This design was run with a modified .lib file in place of the original IHP SG13G2 PDK's. Gate delays, capacitances and power were changed (see the excerpt below), so these are not the results of the original IHP SG13G2. The PDK's .lef, .gds and wire RC files are unchanged.

$ cat config.mk
export PLATFORM = ihp-sg13g2
export DESIGN_NAME = pwm_from_counter
export DESIGN_NICKNAME = d
export VERILOG_FILES = /design/src/rtl/pwm_from_counter.sv
export SDC_FILE = /design/constraint.sdc
export NUM_CORES = 1
export LEC_CHECK = 0
export ABC_AREA = 1
export BUFFER_PORTS_ARGS = -buffer_cell sg13g2_buf_2
export CAP_MARGIN = 20
export CORE_AREA = 20 20 83 86
export CTS_CLUSTER_DIAMETER = 100
export CTS_CLUSTER_SIZE = 8
export DETAILED_ROUTE_END_ITERATION = 16
export DIE_AREA = 0 0 103 106
export LIB_FILES = /design/modified/sg13g2_stdcell_typ_1p20V_25C.lib
export PLACE_DENSITY_LB_ADDON = 0.1
export RECOVER_POWER = 50
export SLEW_MARGIN = 20
export SYNTH_ARGS = -nofsm -noshare
export SYNTH_HDL_FRONTEND = slang
export SYNTH_SLANG_ARGS = --single-unit
$ cat constraint.sdc
create_clock -name clk -period 1.34 [get_ports clk]
set_clock_uncertainty 0.15 [all_clocks]
set_input_delay 0.268 -clock clk [delete_from_list [all_inputs] [get_ports clk]]
set_output_delay 0.268 -clock clk [all_outputs]
set_load 0.01 [all_outputs]
$ cat src/rtl/pwm_from_counter.sv
// Purpose: registered PWM from an upstream free-running counter; duty updates are applied at the period boundary (count_in all-ones).
// Latency: pwm_out and period_done are registered, 1 cycle after count_in; a new duty takes effect from the count_in=0 after the boundary.
// Backpressure: one pending duty slot; duty_ready stays low from the cycle after a transfer until the cycle after the next boundary.
// Optional: define COUNT_SEQ_CHECK_EN to add a sticky seq_err flag that reports count_in not stepping by +1.
module pwm_from_counter #(
  parameter int               WIDTH      = 4,
  parameter int               PCW        = 8,
  parameter logic [WIDTH-1:0] RESET_DUTY = '0
) (
  input  logic             clk,
  input  logic             rst,
  input  logic [WIDTH-1:0] count_in,
  input  logic [WIDTH-1:0] duty_in,
  input  logic             duty_valid,
  output logic             duty_ready,
  output logic             pwm_out,
  output logic             period_done,
  output logic [PCW-1:0]   period_cnt
`ifdef COUNT_SEQ_CHECK_EN
  ,
  output logic             seq_err
`endif
);

  typedef enum logic {EMPTY, FULL} state_t;

  state_t           state;
  state_t           state_nxt;
  logic [WIDTH-1:0] pending;
  logic [WIDTH-1:0] active_duty;
  logic             boundary;
  logic             accept;

  // The last count of each period is the boundary; duty swaps happen there.
  assign boundary = (count_in == {WIDTH{1'b1}});
  assign accept   = duty_valid && duty_ready;

  // Pending-slot state register.
  always_ff @(posedge clk or negedge rst) begin
    if (!rst) state <= EMPTY;
    else      state <= state_nxt;
  end

  // Next state and duty_ready: the slot accepts only while empty, drains at a boundary.
  always_comb begin
    state_nxt  = state;
    duty_ready = 1'b0;
    case (state)
      EMPTY: begin
        duty_ready = 1'b1;
        // A transfer on the boundary cycle lands in the slot and waits a full period.
        if (duty_valid) state_nxt = FULL;
      end
      FULL: begin
        if (boundary) state_nxt = EMPTY;
      end
      default: state_nxt = EMPTY;
    endcase
  end

  // Capture a requested duty, and promote it to the active duty at the boundary.
  always_ff @(posedge clk or negedge rst) begin
    if (!rst) begin
      pending     <= '0;
      active_duty <= RESET_DUTY;
    end else begin
      if (accept)
        pending <= duty_in;
      if (state == FULL && boundary)
        active_duty <= pending;
    end
  end

  // Registered PWM compare plus period pulse and period counter.
  always_ff @(posedge clk or negedge rst) begin
    if (!rst) begin
      pwm_out     <= 1'b0;
      period_done <= 1'b0;
      period_cnt  <= '0;
    end else begin
      pwm_out     <= (count_in < active_duty);
      period_done <= boundary;
      if (boundary)
        period_cnt <= period_cnt + PCW'(1);
    end
  end

`ifdef COUNT_SEQ_CHECK_EN
  logic [WIDTH-1:0] prev_cnt;
  logic             prev_valid;

  // Track the previous count and flag any step that is not +1 (mod 2^WIDTH); sticky until reset.
  always_ff @(posedge clk or negedge rst) begin
    if (!rst) begin
      prev_cnt   <= '0;
      prev_valid <= 1'b0;
      seq_err    <= 1'b0;
    end else begin
      prev_cnt   <= count_in;
      prev_valid <= 1'b1;
      if (prev_valid && (count_in != prev_cnt + WIDTH'(1)))
        seq_err <= 1'b1;
    end
  end
`endif

endmodule
$ cat ihp-sg13g2_excerpts/config.mk
# Excerpt of ihp-sg13g2/config.mk
# A value set with ?= is a default, which the design's own settings replace.
export DONT_USE_CELLS += \
sg13g2_lgcp_1 \
sg13g2_sighold \
sg13g2_slgcp_1 \
sg13g2_dfrbp_2
export CORE_MARGIN ?= 17.5
export PLACE_DENSITY ?= 0.65
export MIN_ROUTING_LAYER    ?= Metal2
export MAX_ROUTING_LAYER    ?= Metal5
$ cat ihp-sg13g2_excerpts/tech.lef
# Excerpt of ihp-sg13g2/lef/sg13g2_tech.lef
LAYER Metal2
  TYPE ROUTING ;
  DIRECTION VERTICAL ;
  PITCH 0.48 ;
  WIDTH 0.20 ;
END Metal2
LAYER Metal3
  TYPE ROUTING ;
  DIRECTION HORIZONTAL ;
  PITCH 0.42 ;
  WIDTH 0.20 ;
END Metal3
LAYER Metal4
  TYPE ROUTING ;
  DIRECTION VERTICAL ;
  PITCH 0.48 ;
  WIDTH 0.20 ;
END Metal4
LAYER Metal5
  TYPE ROUTING ;
  DIRECTION HORIZONTAL ;
  PITCH 0.42 ;
  WIDTH 0.20 ;
END Metal5
# Excerpt of ihp-sg13g2/lef/sg13g2_stdcell.lef
SITE CoreSite
  CLASS CORE ;
  SIZE 0.48 BY 3.78 ;
END CoreSite
$ cat ihp-sg13g2_excerpts/setRC.tcl
# Excerpt of ihp-sg13g2/setRC.tcl
# Resistance in kohm and capacitance in pF, per um of wire. Final timing uses extracted values instead.
set_layer_rc -layer Metal2 -resistance 2.53519E-03 -capacitance 1.69121E-04
set_layer_rc -layer Metal3 -resistance 1.54329E-03 -capacitance 1.82832E-04
set_layer_rc -layer Metal4 -resistance 6.31424E-04 -capacitance 1.66454E-04
set_layer_rc -layer Metal5 -resistance 6.84051E-04 -capacitance 8.57431E-05
set_wire_rc -signal -resistance 2.07259E-03 -capacitance 1.73072E-04
set_wire_rc -clock -resistance 2.48603E-03 -capacitance 1.44812E-04
$ cat ihp-sg13g2_excerpts/modified/cells.lib
/* modified .lib (not the original values) */
/* Excerpt of the modified library that the flow read. It holds, for a selection of cell families,
   the type with the most instances after synthesis (run 1). It also covers part of the worst setup
   path after layout (run 1). Some of that path's arcs have their delay table, with only the index
   points near the path's slews and loads. Of an arc's conditions, only those that set its delay on
   the path are kept. Further tables are examples, with their first few index points only.
   Everything else is left out. */
/* /design/modified/sg13g2_stdcell_typ_1p20V_25C.lib (modified) */
library (sg13g2_stdcell_typ_1p20V_25C) {
  delay_model : table_lookup;
  capacitive_load_unit (1,pf);
  leakage_power_unit : "1pW";
  time_unit : "1ns";
  voltage_unit : "1V";
  nom_voltage : 1.2;
  power_lut_template (POWER_7x7ds1) {
    variable_1 : input_transition_time;
    variable_2 : total_output_net_capacitance;
  }
  lu_table_template (TIMING_DELAY_7x7ds1) {
    variable_1 : input_net_transition;
    variable_2 : total_output_net_capacitance;
  }
  power_lut_template (passive_POWER_7x1ds1) {
    variable_1 : input_transition_time;
  }
  cell (sg13g2_a21oi_1) {
    area : 9.072;
    cell_leakage_power : 232.388;
    pin (Y) {
      direction : "output";
      function : "!((A1*A2)+B1)";
      max_capacitance : 0.3;
      timing () {
        related_pin : "B1";
        timing_sense : negative_unate;
        timing_type : combinational;
        when : "(A1 * !A2)";
        cell_rise (TIMING_DELAY_7x7ds1) {
          index_1 ("0.0186, 0.0966");
          index_2 ("0.001, 0.0234, 0.039");
          values ( \
            "0.0420392, 0.168988, 0.255037", \
            "0.0679005, 0.202463, 0.288748" \
          );
        }
      }
    }
    pin (A1) {
      direction : "input";
      capacitance : 0.00331531;
    }
    pin (A2) {
      direction : "input";
      capacitance : 0.00335444;
    }
    pin (B1) {
      direction : "input";
      capacitance : 0.00316612;
    }
  }
  cell (sg13g2_buf_2) {
    area : 9.072;
    pin (X) {
      direction : "output";
      function : "A";
      max_capacitance : 0.6;
      timing () {
        related_pin : "A";
        timing_sense : positive_unate;
        timing_type : combinational;
        cell_rise (TIMING_DELAY_7x7ds1) {
          index_1 ("0.0186, 0.0966");
          index_2 ("0.001, 0.0468");
          values ( \
            "0.0611144, 0.13756", \
            "0.101924, 0.179548" \
          );
        }
      }
    }
    pin (A) {
      direction : "input";
      capacitance : 0.00227876;
    }
  }
  cell (sg13g2_dfrbpq_1) {
    area : 48.9888;
    cell_leakage_power : 918.929;
    pin (Q) {
      direction : "output";
      function : "IQ";
      max_capacitance : 0.3;
      timing () {
        related_pin : "CLK";
        timing_sense : non_unate;
        timing_type : rising_edge;
        cell_rise (TIMING_DELAY_7x7ds1) {
          index_1 ("0.0186, 0.0966, 0.174");
          index_2 ("0.001, 0.0234");
          values ( \
            "0.198516, 0.281376", \
            "0.246231, 0.329822", \
            "0.278831, 0.362268" \
          );
        }
      }
    }
    pin (CLK) {
      direction : "input";
      capacitance : 0.0034621;
      internal_power () {
        rise_power (passive_POWER_7x1ds1) {
          index_1 ("0.0186, 0.0966, 0.174");
          values ( \
            "0.00883744, 0.0085284, 0.00854952" \
          );
        }
      }
    }
    pin (D) {
      direction : "input";
      capacitance : 0.00177452;
    }
    pin (RESET_B) {
      direction : "input";
      capacitance : 0.00635832;
    }
    ff (IQ,IQN) {
      clear : "RESET_B'";
      clocked_on : "CLK";
      next_state : "D";
    }
  }
  cell (sg13g2_inv_1) {
    area : 5.4432;
    cell_leakage_power : 113.406;
    pin (Y) {
      direction : "output";
      function : "!(A)";
      max_capacitance : 0.3;
      timing () {
        related_pin : "A";
        timing_sense : negative_unate;
        timing_type : combinational;
        cell_fall (TIMING_DELAY_7x7ds1) {
          index_1 ("0.174, 0.3294");
          index_2 ("0.001, 0.0234");
          values ( \
            "0.0403254, 0.121516", \
            "0.0511745, 0.162272" \
          );
        }
      }
      internal_power () {
        related_pin : "A";
        rise_power (POWER_7x7ds1) {
          index_1 ("0.0186, 0.0966");
          index_2 ("0.001, 0.0234, 0.039");
          values ( \
            "0.00138172, 0.0017768, 0.00177137", \
            "0.00138131, 0.00155687, 0.00162663" \
          );
        }
      }
    }
    pin (A) {
      direction : "input";
      capacitance : 0.00326889;
    }
  }
  cell (sg13g2_nand2_1) {
    area : 7.2576;
    cell_leakage_power : 125.931;
    pin (Y) {
      direction : "output";
      function : "!(A*B)";
      max_capacitance : 0.3;
    }
    pin (A) {
      direction : "input";
      capacitance : 0.00372285;
    }
    pin (B) {
      direction : "input";
      capacitance : 0.00384177;
    }
  }
  cell (sg13g2_nand2_2) {
    area : 10.8864;
    pin (Y) {
      direction : "output";
      function : "!(A*B)";
      max_capacitance : 0.6;
      timing () {
        related_pin : "A";
        timing_sense : negative_unate;
        timing_type : combinational;
        cell_fall (TIMING_DELAY_7x7ds1) {
          index_1 ("0.0186, 0.0966, 0.174");
          index_2 ("0.001, 0.0468");
          values ( \
            "0.026371, 0.122063", \
            "0.046231, 0.161391", \
            "0.0574364, 0.195551" \
          );
        }
      }
    }
    pin (A) {
      direction : "input";
      capacitance : 0.00721319;
    }
    pin (B) {
      direction : "input";
      capacitance : 0.00736994;
    }
  }
  cell (sg13g2_nor2_1) {
    area : 7.2576;
    cell_leakage_power : 160.872;
    pin (Y) {
      direction : "output";
      function : "!(A+B)";
      max_capacitance : 0.3;
      timing () {
        related_pin : "A";
        timing_sense : negative_unate;
        timing_type : combinational;
        cell_rise (TIMING_DELAY_7x7ds1) {
          index_1 ("0.0186, 0.0966, 0.174");
          index_2 ("0.0234, 0.039");
          values ( \
            "0.127959, 0.194395", \
            "0.15099, 0.21765", \
            "0.171085, 0.238595" \
          );
        }
      }
      timing () {
        related_pin : "B";
        timing_sense : negative_unate;
        timing_type : combinational;
        cell_fall (TIMING_DELAY_7x7ds1) {
          index_1 ("0.0966, 0.174, 0.3294");
          index_2 ("0.001, 0.0234, 0.039");
          values ( \
            "0.0319654, 0.0886379, 0.116321", \
            "0.0403623, 0.114076, 0.146659", \
            "0.0509632, 0.152114, 0.194106" \
          );
        }
      }
      internal_power () {
        related_pin : "B";
        rise_power (POWER_7x7ds1) {
          index_1 ("0.0186, 0.0966, 0.174");
          index_2 ("0.001, 0.0234, 0.039");
          values ( \
            "0.00264085, 0.00313479, 0.00313775", \
            "0.00254223, 0.00283533, 0.00287733", \
            "0.0027244, 0.00280918, 0.00283169" \
          );
        }
      }
    }
    pin (A) {
      direction : "input";
      capacitance : 0.00319271;
    }
    pin (B) {
      direction : "input";
      capacitance : 0.00306501;
    }
  }
  cell (sg13g2_o21ai_1) {
    area : 9.072;
    cell_leakage_power : 217.821;
    pin (Y) {
      direction : "output";
      function : "!((A1+A2)*B1)";
      max_capacitance : 0.3;
      timing () {
        related_pin : "A1";
        timing_sense : negative_unate;
        timing_type : combinational;
        cell_rise (TIMING_DELAY_7x7ds1) {
          index_1 ("0.0186, 0.0966");
          index_2 ("0.001, 0.0234");
          values ( \
            "0.0868939, 0.290715", \
            "0.123953, 0.332842" \
          );
        }
      }
    }
    pin (A1) {
      direction : "input";
      capacitance : 0.00404586;
    }
    pin (A2) {
      direction : "input";
      capacitance : 0.00400872;
    }
    pin (B1) {
      direction : "input";
      capacitance : 0.00385156;
    }
  }
  cell (sg13g2_xnor2_1) {
    area : 14.5152;
    cell_leakage_power : 294.098;
    pin (Y) {
      direction : "output";
      function : "!(A^B)";
      max_capacitance : 0.3;
      timing () {
        related_pin : "A";
        timing_sense : non_unate;
        timing_type : combinational;
        cell_rise (TIMING_DELAY_7x7ds1) {
          index_1 ("0.0186, 0.0966, 0.174");
          index_2 ("0.001, 0.0234");
          values ( \
            "0.0571159, 0.195736", \
            "0.0860347, 0.229512", \
            "0.104, 0.258685" \
          );
        }
      }
    }
    pin (A) {
      direction : "input";
      capacitance : 0.00494718;
    }
    pin (B) {
      direction : "input";
      capacitance : 0.00447771;
    }
  }
}
(results with the modified .lib)
Yosys cells after proc, flatten, opt, wreduce, memory -nomap -nowiden
Index checks and enable logic that the tools add are counted.
{"block": "op_classes", "addsub": 1, "order_cmp": 1, "n_eq_ne": 1, "mux": 4, "n_bitwise": 1, "reduce_logical": 2}
{"operator": "$add 8x1->8 const B", "n": 1}
{"operator": "$eq 4x4->1 const B", "n": 1}
{"operator": "$lt 4x4->1", "n": 1}
{"operator": "$mux 1", "n": 3}
{"operator": "$logic_and 1x1->1", "n": 2}
{"operator": "$pmux 1 s2", "n": 1}
{"operator": "$not 1->1", "n": 1}
{"block": "word_totals", "ff_bits": 19, "inputBits": 11, "out_inout_bits": 11}

Logic depth before layout (Yosys ltp)
Gate-level depths: netlist (run 1).
{"block": "depth", "depth_word": 3, "ltp_mapped": 7, "mapped_depth_nobuf": 7}

Worst setup path before layout (run 1)
No wires, ideal clock.
{"block": "synth_path", "path_type": "register -> register", "start": "register period_cnt[1]", "end": "register period_cnt[5]", "t_arrival_ns": 0.677, "t_required_ns": 1.030, "path_slack_ns": 0.353, "path_stages_with_launch": 5, "path_buffers": 0, "synth_period_minus_slack_ns": 0.987, "path_cell_list": "dfrbpq_1 nand2_1 nor3_2 nand3_1 xnor2_1"}
{"block": "synth_between", "elab_chain_len": 1}
{"item": "from (decl)", "line_no": "18", "rtl": "output logic [PCW-1:0] period_cnt"}
{"item": "from (signal assigned)", "line_no": "84", "rtl": "period_cnt <= period_cnt + PCW'(1);"}
{"item": "$add 8x1->8", "line_no": "84"}
No other way between the ends.
A chain may end at the register's enable or synchronous reset.

Worst setup path after layout (run 1)
{"block": "layout_path", "start": "input count_in[1]", "end": "register active_duty[0]"}
{"block": "layout_between", "elab_chain_len": 2}
{"item": "from (decl)", "line_no": "12", "rtl": "input logic [WIDTH-1:0] count_in,"}
{"item": "$eq 4x4->1", "line_no": "35", "rtl": "assign boundary = (count_in == {WIDTH{1'b1}});"}
{"item": "named net boundary", "line_no": "31", "rtl": "logic boundary;"}
{"item": "$logic_and 1x1->1", "line_no": "69", "rtl": "if (state == FULL && boundary)"}
{"item": "to (signal assigned)", "line_no": "70", "rtl": "active_duty <= pending;"}
{"item": "to (decl)", "line_no": "30", "rtl": "logic [WIDTH-1:0] active_duty;"}
The timed path passes the listed nets, and every way through them passes these cells.

Use of the excerpt's cells after synthesis (run 1)
{"cell_type": "dfrbpq_1", "n": 19, "total_area_um2": 930.8}
{"cell_type": "inv_1", "n": 17, "total_area_um2": 92.5}
{"cell_type": "nor2_1", "n": 12, "total_area_um2": 87.1}
{"cell_type": "a21oi_1", "n": 9, "total_area_um2": 81.6}
{"cell_type": "nand2_1", "n": 7, "total_area_um2": 50.8}
{"cell_type": "xnor2_1", "n": 4, "total_area_um2": 58.1}
{"cell_type": "nand2_2", "n": 4, "total_area_um2": 43.5}
{"cell_type": "o21ai_1", "n": 4, "total_area_um2": 36.3}
{"cell_type": "other types (9)", "n": 18, "total_area_um2": 185.0}
{"cell_type": "all cells", "n": 94, "total_area_um2": 1565.8}

Cell delays on the worst setup path of the routed design (run 1)
Loads are pin plus wire capacitance. Wire resistance can move a delay away from a plain table lookup.
{"block": "layout_launch", "path_type": "input -> register", "port_arrival_ns": 0.2680}
{"cell_type": "buf_2", "arc": "A -> X", "edge_in_out": "rise -> rise", "wire_delay_in_ns": 0.0000, "input_slew_ns": 0.0001, "output_load_pF": 0.0178, "arc_delay_ns": 0.0793, "out_arrival_ns": 0.3473}
{"cell_type": "nand2_2", "arc": "A -> Y", "edge_in_out": "rise -> fall", "wire_delay_in_ns": 0.0002, "input_slew_ns": 0.0498, "output_load_pF": 0.0038, "arc_delay_ns": 0.0406, "out_arrival_ns": 0.3882}
{"cell_type": "nor2_1", "arc": "A -> Y", "edge_in_out": "fall -> rise", "wire_delay_in_ns": 0.0000, "input_slew_ns": 0.0282, "output_load_pF": 0.0326, "arc_delay_ns": 0.1697, "out_arrival_ns": 0.5579}
{"cell_type": "inv_1", "arc": "A -> Y", "edge_in_out": "rise -> fall", "wire_delay_in_ns": 0.0004, "input_slew_ns": 0.2060, "output_load_pF": 0.0073, "arc_delay_ns": 0.0673, "out_arrival_ns": 0.6256}
{"cell_type": "nor2_1", "arc": "B -> Y", "edge_in_out": "fall -> rise", "wire_delay_in_ns": 0.0000, "input_slew_ns": 0.0475, "output_load_pF": 0.0193, "arc_delay_ns": 0.1151, "out_arrival_ns": 0.7408}
{"cell_type": "buf_1", "arc": "A -> X", "edge_in_out": "rise -> rise", "wire_delay_in_ns": 0.0002, "input_slew_ns": 0.1286, "output_load_pF": 0.0220, "arc_delay_ns": 0.1677, "out_arrival_ns": 0.9086}
{"cell_type": "nor2_1", "arc": "B -> Y", "edge_in_out": "rise -> fall", "wire_delay_in_ns": 0.0002, "input_slew_ns": 0.1063, "output_load_pF": 0.0049, "arc_delay_ns": 0.0432, "out_arrival_ns": 0.9520}
{"cell_type": "a21oi_1", "arc": "B1 -> Y", "edge_in_out": "fall -> rise", "wire_delay_in_ns": 0.0000, "input_slew_ns": 0.0280, "output_load_pF": 0.0033, "arc_delay_ns": 0.0586, "out_arrival_ns": 1.0106}
{"block": "layout_path_end", "t_arrival_ns": 1.0106, "t_required_ns": 1.2545, "path_slack_ns": 0.2439}

(results with the modified .lib)
==> impl_metrics.env, run 1 <==
export IMPL_outcome="finished clean"
export IMPL_drc=0
export IMPL_worstPathRequired_ns=1.25
export IMPL_slowest_delay_ns=0.17
export IMPL_cts_sinks=19
export IMPL_max_freq_ghz=0.912
export IMPL_htree_levels=2
export IMPL_clkPwrFrac=0.178
export IMPL_synthToLayoutAreaGrowth_pct=16.2
export IMPL_holdPathStages=3
export IMPL_grt_pass1_wl_um=4120
export IMPL_antenna_found_initial=0
export IMPL_drt_iter0_drc=16
export IMPL_postSynthAreaPerCell_sq_um=16.7
export IMPL_cts_setup_buffers=0
export IMPL_seqPwrFrac=0.621
export IMPL_ys_seq_area_frac=0.594
export IMPL_path_cells="buf_2, nand2_2, nor2_1, inv_1, nor2_1, buf_1, nor2_1, a21oi_1"
export IMPL_finalCriticalPeriod_ns=1.10
export IMPL_row_count=16
export IMPL_crit_type="primary input to flop"
export IMPL_endpoint_kind="flop"
export IMPL_place_gp_congestion=0.491
export IMPL_netlist_cell_type_count=17
export IMPL_drtAntennaViolNets=0
export IMPL_cts_buffers=5
export IMPL_grt_overflow_total=0
export IMPL_core_area_sq_mm=0.00377
export IMPL_synth_common_cells="dfrbpq_1 (19), inv_1 (17), nor2_1 (12)"
export IMPL_p_comb_frac=0.201
export IMPL_startpoint_type="primary input"
export IMPL_min_path_type="primary input to flop"
export IMPL_grt_metal2_usage=0.0933
export IMPL_vias=648
export IMPL_die_width_um=103
export IMPL_port_buffers=21
export IMPL_use_metal3=0.0599
export IMPL_grtUsagemetal4=0
export IMPL_finalHoldViolations=0
export IMPL_synth_cells=94
export IMPL_worst_slew_pin_slew_ns=0.301
export IMPL_drv_slew=0
export IMPL_synthesis_area_sq_mm=0.00157
export IMPL_well_tap_count=0
export IMPL_viasPerCell=5.23
export IMPL_ys_ff_latch=19
export IMPL_nets=136
export IMPL_syn_nets=105
export IMPL_grt_max_degree=9
export IMPL_wl_um=2620
export IMPL_synth_most_common_cell="dfrbpq_1"
export IMPL_fillCellCount=245
export IMPL_die_y_um=106
export IMPL_ys_top_cells_by_area="dfrbpq_1 (59%), inv_1 (5.9%), nor2_1 (5.6%)"
export IMPL_cap_violations=0
export IMPL_fin_util=0.482
export IMPL_clkLatencyLatePin_ns=0.22
export IMPL_grt_pass1_vias=669
export IMPL_ys_warn_count=1
export IMPL_grt_busiest_layer="Metal2"
export IMPL_cts_root_buffer="buf_2"
export IMPL_postCtsResizedCells=0
export IMPL_sw_frac_of_total=0.255
export IMPL_worstPathArrival_ns=1.01
export IMPL_dr_pass1_iters=4
export IMPL_dieArea_sq_mm=0.0109
export IMPL_cts_hold_buffers=0
export IMPL_cts_tree="done"
export IMPL_internal_power_mw=0.968
export IMPL_rsz0062_at_grt="false"
export IMPL_yosys_area_top_type_share=0.594
export IMPL_wl_per_cell_um=21.1
export IMPL_multi_input_area_sq_um=513
export IMPL_worstPathMaxFanout=6
export IMPL_start_util=0.415
export IMPL_setup_violations=0
export IMPL_dp_final_hpwl_um=2090
export IMPL_fin_tns_setup_ns=0
export IMPL_ff_latch_area_sq_um=931
export IMPL_drive_gt1_frac=0.266
export IMPL_clock_path_buffers=2
export IMPL_drv_fanout=0
export IMPL_ys_flop_type="dfrbpq_1"
export IMPL_power_leakage_nw=314
export IMPL_peakVddDrop_mv=3.29
export IMPL_io_pins=22
export IMPL_cp_common_cell="nor2_1"
export IMPL_post_route_period_util=0.818
export IMPL_grt_use_total=0.0371
export IMPL_r2r_cells=6
export IMPL_switchingPower_mw=0.331
export IMPL_powerDensity_mw_per_mm2=714
export IMPL_slew_limit_headroom=0.880
export IMPL_clk_pin_slew_ns=0.08
export IMPL_slowest_stage="nor2_1"
export IMPL_synth_top_area_cell="dfrbpq_1"
export IMPL_antenna_cells=0
==> through the flow <==
step                setup slack (ns)  area (sq um)  power (mW)  cells  hold slack [ns]
detailed placement             0.168          1780        1.09    118            0.187
CTS                            0.243          1840        1.32    124           0.0798
floorplan                      0.353          1570       0.980     94            0.168
global placement               0.187          1780        1.09    118            0.191
finish                         0.244          1820        1.30    124           0.0813
global route                   0.140          1820        1.37    124           0.0606
==> cell families after synthesis <==
family	count (synthesis)	share of synthesized area
flip-flops	19	0.594
AO/OA/AOI/OAI	14	0.0822
AND/OR/NAND/NOR	38	0.218
XOR/XNOR	4	0.0371
buffers and inverters	19	0.0684
==> state kept, by name (all words and copies together), names as in the netlist <==
register,cells
period_cnt,8
active_duty,4
pwm_out,1
state,1
pending,4
period_done,1
==> final cells by class <==
| cell class | count | share of cell area |
|---|---|---|
| Clock buffer | 6 | 0.0329 |
| Inverter | 19 | 0.0578 |
| Multi-Input combinational cell | 56 | 0.282 |
| Sequential cell | 19 | 0.511 |
| Timing Repair Buffer | 24 | 0.116 |
==> worst paths after layout <==
check                                     startpoint                    endpoint  slack (ns)
max reg2reg                period_cnt[1]$_DFFE_PN0P_   period_cnt[6]$_DFFE_PN0P_        0.28
min                                       duty_valid             state$_DFF_PN0_        0.08
max in group asynchronous                        rst      pending[3]$_DFFE_PN0P_        0.34
max                                      count_in[1]  active_duty[0]$_DFFE_PN0P_        0.24
min in group asynchronous                        rst   period_cnt[4]$_DFFE_PN0P_        0.32
min reg2reg                   pending[3]$_DFFE_PN0P_  active_duty[3]$_DFFE_PN0P_        0.20
==> placed cells by master (no fill, tap or decap) <==
cell / n
nor3_2: 2
nor3_1: 2
dfrbpq_1: 19
inv_1: 18
nor2_1: 15
o21ai_1: 4
xnor2_1: 4
buf_2: 25
nor2b_1: 6
inv_2: 1
nand2_2: 4
buf_4: 1
nand2b_1: 1
a21oi_1: 9
buf_1: 4
nand3_1: 1
nand2_1: 7
a22oi_1: 1
==> power groups by stage <==
stage,combinational [mW],sequential (mW),clock [mW]
global route,0.293,0.819,0.258
floorplan,0.156,0.824,0
detailed placement,0.273,0.821,0
CTS,0.275,0.810,0.236
global placement,0.271,0.819,0
finish,0.261,0.807,0.231
==> worst max-delay path: cells and delay by family <==
family	cells	cell delay [ns]
buffers and inverters	3	0.32
AND/OR/NAND/NOR	4	0.37
AO/OA/AOI/OAI	1	0.06
==> metal layers <==
| metal | vias up | wire (um) |
|---|---|---|
| Metal1 | 362 | - |
| Metal2 | 286 | 1420 |
| Metal3 | 0 | 1190 |
| Metal4 | 0 | 0 |
| Metal5 | - | 0 |
Power figures use the tool's default switching activity.
==> inputs of run 2 (changes only) <==
==> constraint.sdc (replaced) <==
create_clock -name clk -period 1 [get_ports clk]
set_clock_uncertainty 0.15 [all_clocks]
set_input_delay 0.2 -clock clk [delete_from_list [all_inputs] [get_ports clk]]
set_output_delay 0.2 -clock clk [all_outputs]
set_load 0.01 [all_outputs]
(results with the modified .lib)
==> impl_metrics.env, run 2 (synthesis gave the netlist of run 1 again) <==
export IMPL_power_leakage_nw=285
export IMPL_finalCriticalPeriod_ns=0.994
export IMPL_cts_buffers=5
export IMPL_vias=689
export IMPL_clock_path_buffers=2
export IMPL_placed_area_sq_mm=0.00187
export IMPL_grt_max_degree=9
export IMPL_endpoint_kind="flop"
export IMPL_top_regs="period_cnt (8), active_duty (4), pending (4)"
export IMPL_grt_overflow_total=0
export IMPL_outcome="finished clean"
export IMPL_pre_cts_ws_ns=-0.0140
export IMPL_core_area_sq_mm=0.00377
export IMPL_worstPathArrival_ns=0.91
export IMPL_fin_tns_setup_ns=0
export IMPL_cap_violations=0
export IMPL_wl_metal2_um=1450
export IMPL_well_tap_count=0
export IMPL_final_cells=142
export IMPL_post_route_period_util=0.994
export IMPL_viasPerCell=4.85
export IMPL_drtAntennaViolNets=0
export IMPL_nets=154
export IMPL_final_area_sq_mm=0.00210
export IMPL_fin_util=0.555
export IMPL_cp_common_cell="buf_8"
export IMPL_cts_root_buffer="buf_2"
export IMPL_fillCellCount=229
export IMPL_port_buffers=21
export IMPL_worst_slew_pin_slew_ns=0.228
export IMPL_dr_wl_metal4_um=65
export IMPL_dp_final_hpwl_um=2060
export IMPL_wl_per_cell_um=18.7
export IMPL_antenna_found_initial=0
export IMPL_final_common_cell="buf_2"
export IMPL_min_path_type="primary input to flop"
export IMPL_rsz0062_at_grt="true"
export IMPL_worst_slack_ns=0.00587
export IMPL_antenna_cells=0
export IMPL_die_y_um=106
export IMPL_max_freq_ghz=1.01
export IMPL_crit_family="flip-flops"
export IMPL_cts_sinks=19
export IMPL_slowest_stage="dfrbpq_2"
export IMPL_place_gp_congestion=0.491
export IMPL_clk_pin_slew_ns=0.07
export IMPL_total_power_mw=1.94
export IMPL_dr_pass1_iters=8
export IMPL_whs_ns=0.0410
export IMPL_io_pins=22
export IMPL_drive_gt1_frac=0.352
export IMPL_post_place_cells=130
export IMPL_worstPathMaxFanout=3
export IMPL_wl_metal3_um=1140
export IMPL_slowest_delay_ns=0.27
export IMPL_die_width_um=103
export IMPL_drt_iter0_drc=10
export IMPL_worstPathRequired_ns=0.92
export IMPL_wl_um=2650
export IMPL_setup_violations=0
export IMPL_start_util=0.415
export IMPL_drc=0
export IMPL_cts_tree="done"
export IMPL_startpoint_type="flop"
export IMPL_worst_path_buf_inv=3
export IMPL_largest_reg_flops=8
export IMPL_powerDensity_mw_per_mm2=923
export IMPL_path_cells="buf_8, buf_8, nor2b_2, nand2_2, xnor2_1, inv_1"
export IMPL_final_cell_mix="buf_2 (23), buf_1 (17), inv_1 (16)"
export IMPL_htree_levels=2
export IMPL_dieArea_sq_mm=0.0109
export IMPL_regMostFlops="period_cnt"
export IMPL_grt_pass1_wl_um=4260
export IMPL_peakVddDrop_mv=5.94
export IMPL_grt_use_total=0.0370
export IMPL_synthToLayoutAreaGrowth_pct=33.8
export IMPL_slew_limit_headroom=0.909
export IMPL_drv_slew=0
export IMPL_clkLatencyLatePin_ns=0.20
export IMPL_row_count=16
export IMPL_crit_type="flop to flop"
export IMPL_grt_pass1_vias=730
export IMPL_drv_fanout=0
export IMPL_finalHoldViolations=0
run 2: routing by layer:
layer   part of all wire  GRT usage
Metal5                 0          0
Metal4             0.025          0
Metal3              0.43     0.0596
Metal2              0.55     0.0933
run 2: path summary, 6_finish.rpt:
path                                       startpoint                    endpoint  slack, ns  cells after the start
setup / recovery            period_cnt[0]$_DFFE_PN0P_   period_cnt[2]$_DFFE_PN0P_      0.006                      6
hold / removal                             duty_in[3]      pending[3]$_DFFE_PN0P_       0.04                      3
setup reg to reg            period_cnt[0]$_DFFE_PN0P_   period_cnt[2]$_DFFE_PN0P_      0.006                      6
hold reg to reg            active_duty[0]$_DFFE_PN0P_  active_duty[0]$_DFFE_PN0P_       0.21                      2
max in group asynchronous                         rst      pending[2]$_DFFE_PN0P_       0.23                      2
min in group asynchronous                         rst   period_cnt[3]$_DFFE_PN0P_       0.25                      1
run 2: layout make-up:
cell class              instances  area [sq um]  share of cell area
clock buffers                   6          59.9              0.0286
inverters                      19           109              0.0519
multi-input cells              56           535               0.255
repair buffers                 42           452               0.216
flip-flops and latches         19           940               0.448
run 2: power breakdown:
part | internal [mW] | switching [mW]
sequential | 1.01 | 0.0666
combinational | 0.336 | 0.230
clock | 0.126 | 0.168
run 2: worst register-to-register path: stages, from the launching register on:
cell and delay (ns):
dfrbpq_2 0.27, buf_8 0.09, buf_8 0.07, nor2b_2 0.10, nand2_2 0.06, xnor2_1 0.10
inv_1 0.03
run 2: what timing repair did:
item	CTS	global route
gates resized for setup	3	15
setup buffers	3	3
cloned	0	0
hold buffers	0	0
pin swaps	0	1
endpoints found under the setup margin	3	13
==> inputs of run 3 (changes only) <==
==> constraint.sdc (replaced) <==
create_clock -name clk -period 1 [get_ports clk]
set_clock_uncertainty 0.15 [all_clocks]
set_input_delay 0.2 -clock clk [delete_from_list [all_inputs] [get_ports clk]]
set_output_delay 0.2 -clock clk [all_outputs]
set_load 0.05 [all_outputs]
(results with the modified .lib)
==> impl_metrics.env, run 3 (synthesis gave the netlist of run 1 again) <==
export IMPL_worstPathMaxFanout=2
export IMPL_ff2ff_setup_slack_ns=-0.03
export IMPL_drt_iter0_drc=30
export IMPL_vias=715
export IMPL_drtAntennaViolNets=0
export IMPL_drv_slew=0
export IMPL_cts_tree="done"
export IMPL_fin_tns_setup_ns=-0.0602
export IMPL_holdPathStages=3
export IMPL_well_tap_count=0
export IMPL_clkLatencyLatePin_ns=0.21
export IMPL_largest_reg_flops=8
export IMPL_worst_slew_pin_slew_ns=0.201
export IMPL_clkPwrFrac=0.152
export IMPL_dr_pass1_iters=4
export IMPL_seqPwrFrac=0.494
export IMPL_drc=0
export IMPL_cts_buffers=5
export IMPL_placed_area_sq_mm=0.00187
export IMPL_fin_util=0.591
export IMPL_pre_cts_ws_ns=-0.0136
export IMPL_dp_final_hpwl_um=2060
export IMPL_port_buffers=21
export IMPL_wl_per_cell_um=19.3
export IMPL_final_common_cell="buf_1"
export IMPL_violations="negative setup slack"
export IMPL_top_regs="period_cnt (8), active_duty (4), pending (4)"
export IMPL_die_y_um=106
export IMPL_worstPathRequired_ns=0.92
export IMPL_io_pins=22
export IMPL_worst_slack_ns=-0.0293
export IMPL_clk_pin_slew_ns=0.07
export IMPL_rsz0062_at_grt="true"
export IMPL_drive_gt1_frac=0.347
export IMPL_slowest_stage="dfrbpq_2"
export IMPL_row_count=16
export IMPL_worstReg2RegStart="period_cnt[0]$_DFFE_PN0P_"
export IMPL_rr_endpoint="period_cnt[5]$_DFFE_PN0P_"
export IMPL_grt_max_degree=9
export IMPL_synthToLayoutAreaGrowth_pct=42.4
export IMPL_grt_pass1_wl_um=4540
export IMPL_outcome="finished with violations"
export IMPL_post_route_period_util=1.03
export IMPL_final_cell_mix="buf_1 (23), inv_1 (16), buf_2 (16)"
export IMPL_path_cells="buf_2, nand2_2, nor3_2, nand3_1, xnor2_1"
export IMPL_clock_path_buffers=2
export IMPL_peakVddDrop_mv=4.15
export IMPL_switchingPower_mw=0.650
export IMPL_htree_levels=2
export IMPL_hp_start="duty_valid"
export IMPL_cts_root_buffer="buf_2"
export IMPL_drv_fanout=0
export IMPL_p_comb_frac=0.354
export IMPL_antenna_found_initial=0
export IMPL_dieArea_sq_mm=0.0109
export IMPL_cts_sinks=19
export IMPL_endpoint_kind="flop"
export IMPL_startpoint_type="flop"
export IMPL_total_power_mw=2.21
export IMPL_min_path_type="primary input to flop"
export IMPL_cap_violations=0
export IMPL_viasPerCell=4.86
export IMPL_wl_um=2840
export IMPL_grt_use_total=0.0399
export IMPL_power_leakage_nw=281
export IMPL_holdPathEnd="state$_DFF_PN0_"
export IMPL_place_gp_congestion=0.500
export IMPL_regMostFlops="period_cnt"
export IMPL_setup_violations=5
export IMPL_start_util=0.415
export IMPL_slew_limit_headroom=0.920
export IMPL_die_width_um=103
export IMPL_grt_pass1_vias=724
export IMPL_fillCellCount=208
export IMPL_sw_frac_of_total=0.294
export IMPL_finalHoldViolations=0
export IMPL_r2r_cells=5
export IMPL_powerDensity_mw_per_mm2=993
export IMPL_antenna_cells=0
export IMPL_final_area_sq_mm=0.00223
export IMPL_internal_power_mw=1.56
export IMPL_core_area_sq_mm=0.00377
export IMPL_worstPathArrival_ns=0.95
export IMPL_crit_type="flop to flop"
export IMPL_slowest_delay_ns=0.25
export IMPL_finalCriticalPeriod_ns=1.03
export IMPL_grt_overflow_total=0
export IMPL_nets=157
export IMPL_max_freq_ghz=0.972
## run 3: layout make-up
cell class	instances	area, sq um	area share
multi-input combinational	56	539	0.242
sequential	19	943	0.423
inverter	19	109	0.0488
clock buffer	8	74.4	0.0334
timing repair buffer	45	564	0.253
## run 3: metal layers
layer	up-vias	track usage	wire (um)	part of all wire
Metal5	-	0	0	0
Metal4	0	0	2	0.00070
Metal1	409	-	-	-
Metal2	304	0.101	1560	0.55
Metal3	2	0.0639	1270	0.45
## run 3: worst max-delay path by stage
stage / from / end / slack [ns]
floorplan: period_cnt[1]$_DFFE_PN0P_ / period_cnt[5]$_DFFE_PN0P_ / -0.04
global placement: count_in[0] / period_cnt[5]$_DFFE_PN0P_ / -0.002
detailed placement: count_in[0] / active_duty[1]$_DFFE_PN0P_ / -0.01
CTS: period_cnt[0]$_DFFE_PN0P_ / period_cnt[5]$_DFFE_PN0P_ / -0.03
global route: period_cnt[0]$_DFFE_PN0P_ / period_cnt[5]$_DFFE_PN0P_ / -0.10
finish: period_cnt[0]$_DFFE_PN0P_ / period_cnt[5]$_DFFE_PN0P_ / -0.03
## run 3: worst max-delay path, delay by kind of cell, from the launching register on
family                 cells  cell delay (ns)
buffers and inverters      1             0.08
AND/OR/NAND/NOR            3             0.28
flip-flops                 1             0.25
XOR/XNOR                   1             0.13
## run 3: through the flow
stage	instances	hold slack, ns
6_report	147	0.0224
3_3_place_gp	128	0.180
2_1_floorplan	94	0.162
4_1_cts	140	0.0116
3_5_place_dp	128	0.181
5_1_grt	147	0.00207
## run 3: power groups by stage
stage | clock, mW | sequential [mW] | combinational, mW
6_report | 0.336 | 1.09 | 0.784
3_5_place_dp | 0 | 1.10 | 0.541
5_1_grt | 0.385 | 1.11 | 0.848
2_1_floorplan | 0 | 1.26 | 0.215
4_1_cts | 0.353 | 1.09 | 0.700
3_3_place_gp | 0 | 1.10 | 0.537
## run 3: repair_timing
| item | 4_1_cts | 5_1_grt |
|---|---|---|
| pin swaps | 0 | 3 |
| hold buffers | 1 | 0 |
| hold endpoints to repair | 1 | 0 |
| resized for setup | 20 | 10 |
| setup buffers | 3 | 7 |
| setup endpoints to repair | 8 | 15 |
